### config.mk
export PLATFORM = ihp-sg13g2
export DESIGN_NAME = cm3_mcu_top_flat
export DESIGN_NICKNAME = d
export VERILOG_FILES = /design/src/rtl/cm3_mcu_top_if.sv /design/src/rtl/cm3_mcu_top.sv /design/src/flat_wrapper.sv
export SDC_FILE = /design/constraint.sdc
export NUM_CORES = 1
export LEC_CHECK = 0
export ABC_AREA = 1
export BUFFER_PORTS_ARGS = -buffer_cell sg13g2_buf_2
export CORE_MARGIN = 20
export CORE_UTILIZATION = 58
export CTS_BUF_LIST = sg13g2_buf_8
export CTS_CLUSTER_SIZE = 5
export DETAILED_ROUTE_END_ITERATION = 10
export PLACE_DENSITY_LB_ADDON = 0.08
export SLEW_MARGIN = 25
export SYNTH_ARGS = -nofsm -noshare
export SYNTH_HDL_FRONTEND = slang
export SYNTH_SLANG_ARGS = --single-unit
### constraint.sdc
create_clock -name CLK -period 1.5 [get_ports CLK]
set_clock_uncertainty 0.05 [all_clocks]
set_input_delay 0.3 -clock CLK [delete_from_list [all_inputs] [get_ports CLK]]
set_output_delay 0.3 -clock CLK [all_outputs]
set_load 0.01 [all_outputs]
### src/rtl/cm3_mcu_top_if.sv
// JTAG pin bundle between a debugger (master) and the MCU debug TAP (slave).
// No latency of its own; it is plain wiring.
// No backpressure: JTAG is paced entirely by the debugger's TCK.
interface cm3_mcu_top_if;
  logic TDI;
  logic TCK;
  logic TMS;
  logic TRST;
  logic TDO;

  modport master (output TDI, output TCK, output TMS, output TRST, input TDO);
  modport slave  (input TDI, input TCK, input TMS, input TRST, output TDO);
endinterface

### src/rtl/cm3_mcu_top.sv
// JTAG TAP oversampled by CLK: IDCODE, BYPASS, and word access to a small debug memory.
// Pins reach the TAP 2 CLKs after synchronizing; TDO is registered 1 CLK after the synced TCK fall.
// No backpressure: the TAP follows TCK, which must stay high and low for at least 3 CLKs each.
module cm3_mcu_top #(
  parameter logic [31:0] IDCODE    = 32'h4BA00477,
  parameter int          MEM_DEPTH = 16
) (
  input  logic          CLK,
  input  logic          RST,
  cm3_mcu_top_if.slave  jtag
);

  localparam int AW = (MEM_DEPTH > 1) ? $clog2(MEM_DEPTH) : 1;

  localparam logic [3:0] S_TLR    = 4'h0;
  localparam logic [3:0] S_RTI    = 4'h1;
  localparam logic [3:0] S_SEL_DR = 4'h2;
  localparam logic [3:0] S_CAP_DR = 4'h3;
  localparam logic [3:0] S_SH_DR  = 4'h4;
  localparam logic [3:0] S_EX1_DR = 4'h5;
  localparam logic [3:0] S_PAU_DR = 4'h6;
  localparam logic [3:0] S_EX2_DR = 4'h7;
  localparam logic [3:0] S_UPD_DR = 4'h8;
  localparam logic [3:0] S_SEL_IR = 4'h9;
  localparam logic [3:0] S_CAP_IR = 4'hA;
  localparam logic [3:0] S_SH_IR  = 4'hB;
  localparam logic [3:0] S_EX1_IR = 4'hC;
  localparam logic [3:0] S_PAU_IR = 4'hD;
  localparam logic [3:0] S_EX2_IR = 4'hE;
  localparam logic [3:0] S_UPD_IR = 4'hF;

  localparam logic [3:0] IR_IDCODE = 4'h1;
  localparam logic [3:0] IR_ADDR   = 4'h2;
  localparam logic [3:0] IR_DATA   = 4'h3;

  logic          r_tck_s1, r_tck_s2, r_tck_prev;
  logic          r_tms_s1, r_tms_s2;
  logic          r_tdi_s1, r_tdi_s2;
  logic          r_trst_s1, r_trst_s2;
  logic [3:0]    r_state;
  logic [3:0]    r_ir;
  logic [3:0]    r_ir_sh;
  logic [31:0]   r_dr_sh;
  logic [AW-1:0] r_addr;
  logic          r_tdo;
  logic [31:0]   r_mem [MEM_DEPTH];

  logic          w_tck_rise;
  logic          w_tck_fall;
  logic [3:0]    w_next;
  logic          w_mem_we;

  // Edges are only recognised on clean 0/1 levels, so X on the pins never advances the TAP.
  assign w_tck_rise = (r_tck_s2 == 1'b1) && (r_tck_prev == 1'b0);
  assign w_tck_fall = (r_tck_s2 == 1'b0) && (r_tck_prev == 1'b1);
  assign w_mem_we   = r_trst_s2 && w_tck_rise && (r_state == S_UPD_DR) && (r_ir == IR_DATA);
  assign jtag.TDO   = r_tdo;

  // Two-flop synchronizers for every pin plus a third TCK flop for edge detection.
  always_ff @(posedge CLK) begin
    if (RST) begin
      {r_tck_s1, r_tck_s2, r_tck_prev} <= 3'b000;
      {r_tms_s1, r_tms_s2}             <= 2'b00;
      {r_tdi_s1, r_tdi_s2}             <= 2'b00;
      {r_trst_s1, r_trst_s2}           <= 2'b00;
    end else begin
      r_tck_s1   <= jtag.TCK;
      r_tck_s2   <= r_tck_s1;
      r_tck_prev <= r_tck_s2;
      r_tms_s1   <= jtag.TMS;
      r_tms_s2   <= r_tms_s1;
      r_tdi_s1   <= jtag.TDI;
      r_tdi_s2   <= r_tdi_s1;
      r_trst_s1  <= jtag.TRST;
      r_trst_s2  <= r_trst_s1;
    end
  end

  // Standard 1149.1 state transitions, selected by the synced TMS.
  always_comb begin
    w_next = S_TLR;
    case (r_state)
      S_TLR:    w_next = r_tms_s2 ? S_TLR    : S_RTI;
      S_RTI:    w_next = r_tms_s2 ? S_SEL_DR : S_RTI;
      S_SEL_DR: w_next = r_tms_s2 ? S_SEL_IR : S_CAP_DR;
      S_CAP_DR: w_next = r_tms_s2 ? S_EX1_DR : S_SH_DR;
      S_SH_DR:  w_next = r_tms_s2 ? S_EX1_DR : S_SH_DR;
      S_EX1_DR: w_next = r_tms_s2 ? S_UPD_DR : S_PAU_DR;
      S_PAU_DR: w_next = r_tms_s2 ? S_EX2_DR : S_PAU_DR;
      S_EX2_DR: w_next = r_tms_s2 ? S_UPD_DR : S_SH_DR;
      S_UPD_DR: w_next = r_tms_s2 ? S_SEL_DR : S_RTI;
      S_SEL_IR: w_next = r_tms_s2 ? S_TLR    : S_CAP_IR;
      S_CAP_IR: w_next = r_tms_s2 ? S_EX1_IR : S_SH_IR;
      S_SH_IR:  w_next = r_tms_s2 ? S_EX1_IR : S_SH_IR;
      S_EX1_IR: w_next = r_tms_s2 ? S_UPD_IR : S_PAU_IR;
      S_PAU_IR: w_next = r_tms_s2 ? S_EX2_IR : S_PAU_IR;
      S_EX2_IR: w_next = r_tms_s2 ? S_UPD_IR : S_SH_IR;
      S_UPD_IR: w_next = r_tms_s2 ? S_SEL_DR : S_RTI;
      default:  w_next = S_TLR;
    endcase
  end

  // TAP state, IR/DR capture-shift-update on TCK rise, TDO on TCK fall; TRST beats any edge.
  always_ff @(posedge CLK) begin
    if (RST) begin
      r_state <= S_TLR;
      r_ir    <= IR_IDCODE;
      r_ir_sh <= 4'h0;
      r_dr_sh <= 32'h0;
      r_addr  <= '0;
      r_tdo   <= 1'b0;
    end else if (!r_trst_s2) begin
      r_state <= S_TLR;
      r_ir    <= IR_IDCODE;
      r_tdo   <= 1'b0;
    end else if (w_tck_rise) begin
      r_state <= w_next;
      case (r_state)
        S_CAP_IR: r_ir_sh <= 4'b0001;
        S_SH_IR:  r_ir_sh <= {r_tdi_s2, r_ir_sh[3:1]};
        S_UPD_IR: r_ir    <= r_ir_sh;
        S_CAP_DR: begin
          case (r_ir)
            IR_IDCODE: r_dr_sh <= IDCODE;
            IR_ADDR:   r_dr_sh <= {24'h0, {(8 - AW){1'b0}}, r_addr};
            IR_DATA:   r_dr_sh <= r_mem[r_addr];
            default:   r_dr_sh <= 32'h0;
          endcase
        end
        S_SH_DR: begin
          case (r_ir)
            IR_IDCODE, IR_DATA: r_dr_sh <= {r_tdi_s2, r_dr_sh[31:1]};
            IR_ADDR:            r_dr_sh <= {24'h0, r_tdi_s2, r_dr_sh[7:1]};
            default:            r_dr_sh <= {31'h0, r_tdi_s2};
          endcase
        end
        S_UPD_DR: begin
          if (r_ir == IR_ADDR) begin
            r_addr <= r_dr_sh[AW-1:0];
          end else if (r_ir == IR_DATA) begin
            r_addr <= r_addr + 1'b1;
          end
        end
        default: ;
      endcase
      // Any path into Test-Logic-Reset reselects IDCODE.
      if (w_next == S_TLR) begin
        r_ir <= IR_IDCODE;
      end
    end else if (w_tck_fall) begin
      if (r_state == S_SH_IR) begin
        r_tdo <= r_ir_sh[0];
      end else if (r_state == S_SH_DR) begin
        r_tdo <= r_dr_sh[0];
      end else begin
        r_tdo <= 1'b0;
      end
    end
  end

  // Debug memory: cleared by RST, written back from the DATA register on Update-DR.
  always_ff @(posedge CLK) begin
    if (RST) begin
      for (int i = 0; i < MEM_DEPTH; i++) begin
        r_mem[i] <= 32'h0;
      end
    end else if (w_mem_we) begin
      r_mem[r_addr] <= r_dr_sh;
    end
  end

endmodule

### src/flat_wrapper.sv
// flat-port wrapper written by rule: the top's interface ports become plain ports
module cm3_mcu_top_flat 
#(
  parameter logic [31:0] IDCODE    = 32'h4BA00477,
  parameter int          MEM_DEPTH = 16
)
  (CLK, RST, jtag_TDI, jtag_TCK, jtag_TMS, jtag_TRST, jtag_TDO);
  cm3_mcu_top_if jtag_i ();
  input  logic CLK;
  input  logic RST;
  input wire logic [$bits(jtag_i.TDI)-1:0] jtag_TDI;
  input wire logic [$bits(jtag_i.TCK)-1:0] jtag_TCK;
  input wire logic [$bits(jtag_i.TMS)-1:0] jtag_TMS;
  input wire logic [$bits(jtag_i.TRST)-1:0] jtag_TRST;
  output wire logic [$bits(jtag_i.TDO)-1:0] jtag_TDO;
  assign jtag_i.TDI = jtag_TDI;
  assign jtag_i.TCK = jtag_TCK;
  assign jtag_i.TMS = jtag_TMS;
  assign jtag_i.TRST = jtag_TRST;
  assign jtag_TDO = jtag_i.TDO;
  cm3_mcu_top #(.IDCODE(IDCODE), .MEM_DEPTH(MEM_DEPTH)) u_core (.CLK(CLK), .RST(RST), .jtag(jtag_i));
endmodule
==> flow_summary.json, run 1 <==
{
  "fin_ws_ns": -0.0715,
  "drive_gt1_share_pct": 26.4,
  "synth_flop_cell": "dfrbpq_1",
  "regToRegSetupSlack_ns": -0.07,
  "netlist.area_leader.share_pct": 51.5,
  "timing_max_transition_violations_final": 0,
  "syn_inst": 3249,
  "worst-endpoint-required_ns": 1.74,
  "yosysWarnings": 1,
  "cts.sinks": 574,
  "failed_checks": "max-fanout violations, negative setup slack",
  "wl_per_cell_um": 30.2,
  "min_path_cells": 4,
  "post-place-ws_ns": -0.349,
  "num_antenna_cells": 0,
  "hold_viol": 0,
  "holdPathEnd": "u_core.r_dr_sh[0]",
  "power_density_nw_per_um2": 500,
  "grt-ovfl-total": 0,
  "worstHoldStart": "RST",
  "tap_cells": 0,
  "antenna_found_initial": 0,
  "syn_area_per_cell_sq_um": 16.8,
  "area_delta_synth_final_pct": 29.2,
  "route.metal3.wl_um": 57700,
  "post-route-period-util_pct": 105,
  "gr-usage-all-layers_pct": 13.6,
  "grt_max_degree": 17,
  "finalWeightedCongestion": 0.476,
  "crit_arrival_ns": 1.81,
  "maxCapViolations": 0,
  "hp-class": "input pin to register",
  "grt_pass1_wl_um": 191000,
  "clock_latency_ns": 0.44,
  "finalSetupTns_ns": -5.62,
  "outcome": "finished, violations left",
  "clockRootBuffer": "buf_8",
  "start_util_pct": 59.0,
  "num_vias": 26600,
  "die_h_um": 347,
  "ant_nets": 0,
  "crit_fanout": 8,
  "drv_fanout": 1,
  "synthDistinctLibCells": 30,
  "synth-seq-cells": 574,
  "cts_tree": "built",
  "clk_path_buf_depth": 4,
  "clk_pin_slew_worst_paths_ns": 0.03,
  "worstMarginPinSlew_ns": 0.342,
  "worst-setup-path-type": "register to register",
  "via_per_inst": 6.08,
  "start_kind": "register",
  "core_area_sq_um": 92600,
  "die_width_um": 347,
  "r2r-start": "u_core.r_tck_s2",
  "end_kind": "register",
  "wl_metal4_um": 8070,
  "fin_crit_ns": 1.57,
  "power_mw": 35.3,
  "wl_metal2_um": 65800,
  "rsz0062_at_grt": "yes",
  "seq_area_frac_synth_pct": 51.5,
  "dp_cells": 4106,
  "cts-buffers-inserted": 164,
  "die_area_sq_um": 120000,
  "io-pin-count": 7,
  "grt_pass1_vias": 25900,
  "drt_wl_total_um": 132000,
  "drc": 0,
  "vdd_drop_max_mv": 18.1,
  "port_buffers": 6,
  "synth_top_area_cell": "dfrbpq_1",
  "synthTopCellsByCount": "717 x o21ai_1, 574 x dfrbpq_1, 470 x nand2_1",
  "drt_iter0_markers": 1871,
  "netlist_area_sq_um": 54600,
  "nNetsFinal": 4360,
  "ys_top_cells_by_area": "dfrbpq_1 52%, o21ai_1 12%, nand2_1 6.2%, nand2_2 5.4%, nand3_1 4.6%",
  "relSlewSlack_pct": 86.4,
  "first_pass_iters": 5,
  "worst_r2r_endpoint": "u_core.r_mem[9][11]",
  "synth.most_common_cell": "o21ai_1",
  "finalSetupViolCount": 267,
  "htree_levels": 5,
  "placementRows": 80,
  "leakage_nw": 1990,
  "timing.fmax_mhz": 636,
  "reg2reg_depth": 13,
  "final_cells": 4366,
  "dp_hpwl_um": 94200
}
-- cell type report --
cell class                      instances  area (sq um)
Clock inverter                          1          5.44
Timing Repair Buffer                  678         12600
Clock buffer                          177          4170
Tie cell                              574          4170
Inverter                              249          1590
Sequential cell                       574         28100
Fill cell                            3748         22100
Multi-Input combinational cell       2113         19900
-- power breakdown --
group	internal (mW)	switching, mW
combinational	0.469	0.580
sequential	20.7	0.00402
clock	8.65	4.84
-- through the flow --
stage / util, % / hold WS [ns] / instance area, sq um
detailed placement: 66.0 / 0.203 / 61100
global route: 76.2 / 0.0173 / 70500
global placement: 66.0 / 0.201 / 61100
CTS: 71.2 / 0.0199 / 66000
finish: 76.2 / 0.0570 / 70500
floorplan: - / 0.196 / 58800
-- critical path, cell delays in order, from the launching register on --
cell      delay, ns
dfrbpq_1       0.18
inv_2          0.04
nor2_2         0.07
nand2_2        0.07
nor2_2         0.07
and2_2         0.12
nand3_1        0.08
buf_4          0.10
nor3_2         0.10
buf_8          0.12
nand2_2        0.09
buf_2          0.13
buf_8          0.10
o21ai_1        0.11
-- state kept, by name (all words and copies together) (netlist names), 4 cells and up, named ones only --
register,count
u_core.r_addr,4
u_core.r_dr_sh,32
u_core.r_ir,4
u_core.r_ir_sh,4
u_core.r_mem,512
u_core.r_state,4
-- worst max-delay path by stage --
stage | endpoint | from | slack (ns)
CTS | u_core.r_mem[9][11] | u_core.r_state[3] | -0.03
finish | u_core.r_mem[9][11] | u_core.r_tck_s2 | -0.07
floorplan | u_core.r_mem[2][0] | u_core.r_ir[0] | 0.08
detailed placement | u_core.r_dr_sh[26] | register | -0.35
global route | u_core.r_mem[15][15] | u_core.r_tck_s2 | -0.16
global placement | u_core.r_dr_sh[22] | register | -0.11
-- logic make-up (layout without fill, tap and decap cells) --
| kind of cell | count (synthesis) | count (layout) | synth area share, % |
|---|---|---|---|
| and+or+nand+nor | 1089 | 1089 | 17.4 |
| AOI/OAI and AO/OA | 1024 | 1024 | 17.5 |
| DFF | 574 | 574 | 51.5 |
| buffers and inverters | 561 | 1105 | 13.5 |
| other | 1 | 574 | 0.0133 |
-- what timing repair did --
item,4_1_cts,5_1_grt
endpoints found under the hold margin,4,0
setup buffers,16,71
hold buffers,4,0
pin swaps,24,100
setup endpoints to repair,491,524
gates resized for setup,68,491
-- cell usage in the layout (no fill, tap or decap), types with 202 or more instances in the layout --
cell type / n
dfrbpq_1: 567
nand2_2: 459
nand3_1: 278
inv_1: 202
o21ai_1: 717
nand2_1: 284
tiehi: 574
a21oi_1: 230
buf_8: 347
buf_1: 271
-- per-layer routing --
| metal | part of all wire, % | track usage (%) |
|---|---|---|
| Metal2 | 50 | 32.2 |
| Metal3 | 44 | 22.6 |
| Metal4 | 6.1 | 0.696 |
| Metal5 | 0.15 | 0 |
Note: power is estimated with default switching activity, not from simulation.
==> inputs of run 2 (changes only) <==
--- a/config.mk
+++ b/config.mk
@@ -13,6 +13,7 @@
 export CTS_CLUSTER_SIZE = 5
 export DETAILED_ROUTE_END_ITERATION = 10
 export PLACE_DENSITY_LB_ADDON = 0.08
+export SKIP_LAST_GASP = 1
 export SLEW_MARGIN = 25
 export SYNTH_ARGS = -nofsm -noshare
 export SYNTH_HDL_FRONTEND = slang
==> flow_summary.json, run 2 (synthesis gave the netlist of run 1 again) <==
{
  "worstMarginPinSlew_ns": 0.350,
  "timing_max_transition_violations_final": 0,
  "placementRows": 80,
  "start_util_pct": 59.0,
  "drt_wl_total_um": 132000,
  "grt_pass1_wl_um": 191000,
  "drt_iter0_markers": 1937,
  "final_cells": 4367,
  "io-pin-count": 7,
  "cpPeakStageDelay_ns": 0.18,
  "final_core_util_pct": 76.2,
  "core_area_sq_um": 92600,
  "worst-endpoint-required_ns": 1.76,
  "min_path_cells": 4,
  "port_buffers": 6,
  "dp_cells": 4106,
  "rsz0062_at_grt": "yes",
  "num_antenna_cells": 0,
  "power_density_nw_per_um2": 500,
  "die_h_um": 347,
  "dpl_cell_area_sq_um": 61100,
  "crit_cells": 14,
  "sw_frac_of_total_pct": 15.4,
  "cts.sinks": 574,
  "critical_path_buf_inv_count": 5,
  "clockRootBuffer": "buf_8",
  "finalSetupTns_ns": -7.17,
  "p_int_mw": 29.9,
  "finalWeightedCongestion": 0.476,
  "start_kind": "register",
  "top_regs": "u_core.r_mem x512, u_core.r_dr_sh x32",
  "clk_pin_slew_worst_paths_ns": 0.03,
  "maxCapViolations": 0,
  "vdd_drop_max_mv": 18.2,
  "dp_hpwl_um": 94200,
  "antenna_found_initial": 0,
  "relSlewSlack_pct": 86.0,
  "final_cell_mix": "717 x o21ai_1, 574 x tiehi, 567 x dfrbpq_1",
  "nNetsFinal": 4361,
  "wl_per_cell_um": 30.2,
  "area_delta_synth_final_pct": 29.2,
  "clk_path_buf_depth": 4,
  "holdWs_ns": 0.0553,
  "worst-setup-path-type": "register to register",
  "clock_latency_ns": 0.44,
  "finalSetupViolCount": 318,
  "largest-register": "u_core.r_mem",
  "largest_reg_flops": 512,
  "timing.fmax_mhz": 636,
  "failed_checks": "max-fanout violations, negative setup slack",
  "switchingPower_mw": 5.44,
  "fin_ws_ns": -0.0720,
  "ant_nets": 0,
  "grt-ovfl-total": 0,
  "die_width_um": 347,
  "outcome": "finished, violations left",
  "tap_cells": 0,
  "fin_crit_ns": 1.57,
  "power_frac_comb_pct": 3.0,
  "grt_max_degree": 17,
  "drc": 0,
  "crit_fanout": 8,
  "grt_pass1_vias": 25900,
  "htree_levels": 5,
  "cp_slowest_cell": "dfrbpq_1",
  "drive_gt1_share_pct": 26.3,
  "via_per_inst": 6.06,
  "power_frac_seq_pct": 58.8,
  "cts-buffers-inserted": 164,
  "cp_top_family": "simple AND/OR/NAND/NOR gates",
  "post-route-period-util_pct": 105,
  "crit_path_cell_trace": "inv_2 > nor2_2 > nand2_2 > nor2_2 > and2_2 > nand3_1 > buf_4 > nor3_2 > buf_8 > a21oi_2 > buf_8 > buf_16 > nand2_2 > o21ai_1",
  "end_kind": "register",
  "num_vias": 26500,
  "reg2reg_depth": 14,
  "final_area_sq_um": 70500,
  "p_clk_share_pct": 38.3,
  "leakage_nw": 1990,
  "drv_fanout": 1,
  "cts_tree": "built",
  "final_common_cell": "o21ai_1",
  "first_pass_iters": 5,
  "crit_arrival_ns": 1.83,
  "hp-class": "input pin to register",
  "gr-usage-all-layers_pct": 13.6,
  "die_area_sq_um": 120000,
  "hold_viol": 0
}
## run 2: cell count changes in the layout (fill, tap and decap cells not counted), sizes merged
cell and change:
buf +1
## run 2: power by group through the flow
stage / clock (mW) / sequential, mW / combinational, mW
6_report: 13.5 / 20.7 / 1.05
5_1_grt: 14.1 / 20.7 / 1.11
4_1_cts: 13.4 / 20.7 / 0.737
3_5_place_dp: 0 / 20.9 / 0.714
3_3_place_gp: 0 / 20.9 / 0.710
2_1_floorplan: 0 / 20.9 / 0.539
## run 2: stage by stage
step	total power, mW	worst slack [ns]
final	35.3	-0.0720
after global routing	36.0	-0.165
after CTS	34.9	-0.0296
after detailed placement	21.6	-0.349
after global placement	21.6	-0.113
after floorplan	21.5	0.0767
## run 2: cell type report
cell class / count / area (sq um)
tie cells: 574 / 4170
fillers: 3742 / 22100
clock buffers: 177 / 4170
multi-input cells: 2113 / 19900
repair buffers: 679 / 12600
inverters: 249 / 1590
clock inverters: 1 / 5.44
flip-flops and latches: 574 / 28100
## run 2: metal layers
| layer | global-route usage (%) | vias up | wire length (um) |
|---|---|---|---|
| Metal1 | - | 13000 | - |
| Metal2 | 32.1 | 12400 | 66000 |
| Metal3 | 22.6 | 1050 | 57800 |
| Metal4 | 0.696 | 24 | 7740 |
| Metal5 | 0 | - | 294 |
## run 2: worst min-delay path: cells and delay by family
| family | cells | cell delay [ns] |
|---|---|---|
| AO/OA/AOI/OAI | 2 | 0.08 |
| buffers and inverters | 2 | 0.13 |
## run 2: path summary, 6_finish.rpt
kind                                      start                 end  slack (ns)
worst min-delay path                        RST   u_core.r_dr_sh[0]        0.06
worst max-delay path            u_core.r_tck_s2  u_core.r_mem[6][6]       -0.07
worst max register to register  u_core.r_tck_s2  u_core.r_mem[6][6]       -0.07
worst min register to register  u_core.r_tdi_s1     u_core.r_tdi_s2        0.21
## run 2: timing repair
| item | 4_1_cts | 5_1_grt |
|---|---|---|
| hold buffers | 4 | 0 |
| setup buffers | 16 | 73 |
| endpoints found under the setup margin | 491 | 524 |
| pin swaps | 23 | 99 |
| resized for setup | 63 | 494 |
| hold endpoints to repair | 4 | 0 |
==> inputs of run 3 (changes only) <==
--- a/config.mk
+++ b/config.mk
@@ -5,7 +5,6 @@
 export SDC_FILE = /design/constraint.sdc
 export NUM_CORES = 1
 export LEC_CHECK = 0
-export ABC_AREA = 1
 export BUFFER_PORTS_ARGS = -buffer_cell sg13g2_buf_2
 export CORE_MARGIN = 20
 export CORE_UTILIZATION = 58
@@ -13,7 +12,6 @@
 export CTS_CLUSTER_SIZE = 5
 export DETAILED_ROUTE_END_ITERATION = 10
 export PLACE_DENSITY_LB_ADDON = 0.08
-export SKIP_LAST_GASP = 1
 export SLEW_MARGIN = 25
 export SYNTH_ARGS = -nofsm -noshare
 export SYNTH_HDL_FRONTEND = slang
==> flow_summary.json, run 3 <==
{
  "outcome": "finished, violations left",
  "failed_checks": "max-fanout violations, negative setup slack",
  "r2r-start": "u_core.r_state[3]",
  "multi_input_area_sq_um": 21900,
  "largest_reg_flops": 512,
  "synth_flop_cell": "dfrbpq_1",
  "holdPathEnd": "u_core.r_trst_s2",
  "route.metal3.wl_um": 47400,
  "post-place-ws_ns": -0.140,
  "syn_inst": 3004,
  "drive_gt1_share_pct": 14.6,
  "rsz0062_at_grt": "yes",
  "port_buffers": 6,
  "startpoint": "u_core.r_state[3]",
  "finalSetupViolCount": 20,
  "power_density_nw_per_um2": 516,
  "clockRootBuffer": "buf_8",
  "worst_r2r_endpoint": "u_core.r_mem[1][11]",
  "power_mw": 34.6,
  "cts-buffers-inserted": 164,
  "hold_viol": 0,
  "start_util_pct": 59.1,
  "core_area_sq_um": 92800,
  "synth.most_common_cell": "nand2_1",
  "maxCapViolations": 0,
  "wl_per_cell_um": 27.3,
  "fin_crit_ns": 1.54,
  "start_kind": "register",
  "final_core_util_pct": 72.3,
  "post-route-period-util_pct": 103,
  "timing_max_transition_violations_final": 0,
  "drt_wl_total_um": 110000,
  "io-pin-count": 7,
  "netlist.area_leader.share_pct": 51.3,
  "ys_top_cells_by_area": "dfrbpq_1 51%, nand2_1 14%, o21ai_1 9.2%, mux4_1 8.6%, buf_8 4.9%",
  "num_antenna_cells": 0,
  "crit_arrival_ns": 1.79,
  "wl_metal2_um": 58800,
  "synth_top_area_cell": "dfrbpq_1",
  "grt_pass1_vias": 23700,
  "area_delta_synth_final_pct": 22.3,
  "dp_cells": 3788,
  "vdd_drop_max_mv": 14.0,
  "clock_latency_ns": 0.45,
  "cts_tree": "built",
  "largest-register": "u_core.r_mem",
  "power_frac_comb_pct": 1.2,
  "grt-ovfl-total": 0,
  "worstHoldStart": "u_core.r_trst_s1",
  "synth-seq-cells": 574,
  "syn_area_per_cell_sq_um": 18.2,
  "fin_ws_ns": -0.0394,
  "netlist_area_sq_um": 54800,
  "drc": 0,
  "fill_cells": 4022,
  "drt_iter0_markers": 1344,
  "synthDistinctLibCells": 38,
  "wl_metal4_um": 3370,
  "gr-usage-all-layers_pct": 11.7,
  "power_frac_seq_pct": 60.0,
  "grt_max_degree": 17,
  "drv_fanout": 1,
  "final_cells": 4015,
  "nNetsFinal": 4009,
  "p_clk_share_pct": 38.8,
  "worstMarginPinSlew_ns": 0.277,
  "tap_cells": 0,
  "synthTopCellsByCount": "1038 x nand2_1, 574 x dfrbpq_1, 557 x o21ai_1",
  "clk_path_buf_depth": 4,
  "die_area_sq_um": 121000,
  "min_path_cells": 1,
  "finalWeightedCongestion": 0.453,
  "die_width_um": 347,
  "p_int_mw": 29.5,
  "hp-class": "register to register",
  "leakage_nw": 2110,
  "cts.sinks": 574,
  "dp_hpwl_um": 82300,
  "crit_fanout": 8,
  "worst-setup-path-type": "register to register",
  "regToRegSetupSlack_ns": -0.04,
  "first_pass_iters": 5,
  "final_common_cell": "nand2_1",
  "register_area_sq_um": 28100,
  "timing.fmax_mhz": 650,
  "seq_area_frac_synth_pct": 51.3,
  "htree_levels": 5,
  "via_per_inst": 5.90,
  "yosysWarnings": 1,
  "sw_frac_of_total_pct": 14.8,
  "die_h_um": 347,
  "top_regs": "u_core.r_mem x512, u_core.r_dr_sh x32",
  "end_kind": "register",
  "reg2reg_depth": 9,
  "relSlewSlack_pct": 88.9,
  "ant_nets": 0,
  "num_vias": 23700,
  "worst-endpoint-required_ns": 1.75,
  "placementRows": 80,
  "clk_pin_slew_worst_paths_ns": 0.03,
  "switchingPower_mw": 5.13,
  "grt_pass1_wl_um": 167000,
  "antenna_found_initial": 0,
  "final_cell_mix": "1000 x nand2_1, 574 x tiehi, 568 x dfrbpq_1"
}
==> run 3: cell types whose count changed after synthesis, moves of 32 or more <==
cell / change
inv_1: -193
buf_8: +33
mux2_1: +64
inv_4: -33
buf_2: -32
nand2_1: +568
nand2_2: -235
mux4_1: +124
buf_1: +54
a21oi_1: -209
nand3_1: -266
buf_16: -45
o21ai_1: -160
==> run 3: layer usage <==
metal	GRT usage [%]	share of wire [%]
Metal5	0	0
Metal4	0.153	3.1
Metal3	18.6	43
Metal2	28.9	54
==> run 3: what timing repair did <==
item	in CTS	in global routing
pin swaps	11	19
endpoints found under the setup margin	254	235
hold buffers	4	0
setup buffers	15	33
hold endpoints to repair	4	0
gates resized for setup	44	125
==> run 3: power groups by stage <==
| stage | clock network (mW) | logic, mW | registers [mW] |
|---|---|---|---|
| floorplan | 0 | 0.285 | 20.9 |
| global placement | 0 | 0.379 | 20.9 |
| detailed placement | 0 | 0.381 | 20.9 |
| CTS | 13.4 | 0.390 | 20.7 |
| global route | 14.2 | 0.487 | 20.7 |
| finish | 13.4 | 0.428 | 20.7 |
==> run 3: metrics by stage <==
step                      hold slack (ns)  instance area, sq um  TNS (ns)
final                               0.207                 67000    -0.307
after CTS                           0.167                 65800    -0.356
after global placement              0.200                 61000    -24.75
after global routing                0.184                 67000     -2.92
after detailed placement            0.200                 61000    -19.90
after floorplan                     0.196                 58900         0
==> run 3: how the worst max path moves through the flow <==
| stage | endpoint | slack [ns] |
|---|---|---|
| 6_report | u_core.r_mem[1][11] | -0.04 |
| 5_1_grt | u_core.r_mem[1][24] | -0.07 |
| 4_1_cts | u_core.r_mem[10][21] | -0.03 |
| 3_5_place_dp | u_core.r_mem[1][31] | -0.14 |
| 3_3_place_gp | u_core.r_mem[1][8] | -0.14 |
| 2_1_floorplan | u_core.r_mem[3][7] | 0.09 |
==> run 3: critical path: stages (launching register included) <==
cell and delay, ns:
dfrbpq_2 0.19, nor2b_2 0.12, nand4_1 0.16, buf_4 0.16, buf_8 0.09, nor4_2 0.20
buf_2 0.19, buf_4 0.14, nand2_1 0.06, o21ai_1 0.05
==> run 3: final cells by class <==
class	instances	area share, %
clock inverter	1	0.00812
clock buffer	177	6.23
timing repair buffer	594	12.8
tie	574	6.21
multi-input combinational	2075	32.6
sequential	574	42.0
inverter	20	0.181
==> run 3: cells by family (layout without fill, tap and decap cells) <==
kind of cell	Yosys count	in the layout	synth area share, %
other	1	574	0.0132
DFF	574	574	51.3
xor gates and xnor gates	2	2	0.0530
AOI/OAI and AO/OA	644	644	11.1
and+or+nand+nor	1241	1241	17.8
buffers and inverters	354	792	9.01
muxes	188	188	10.7
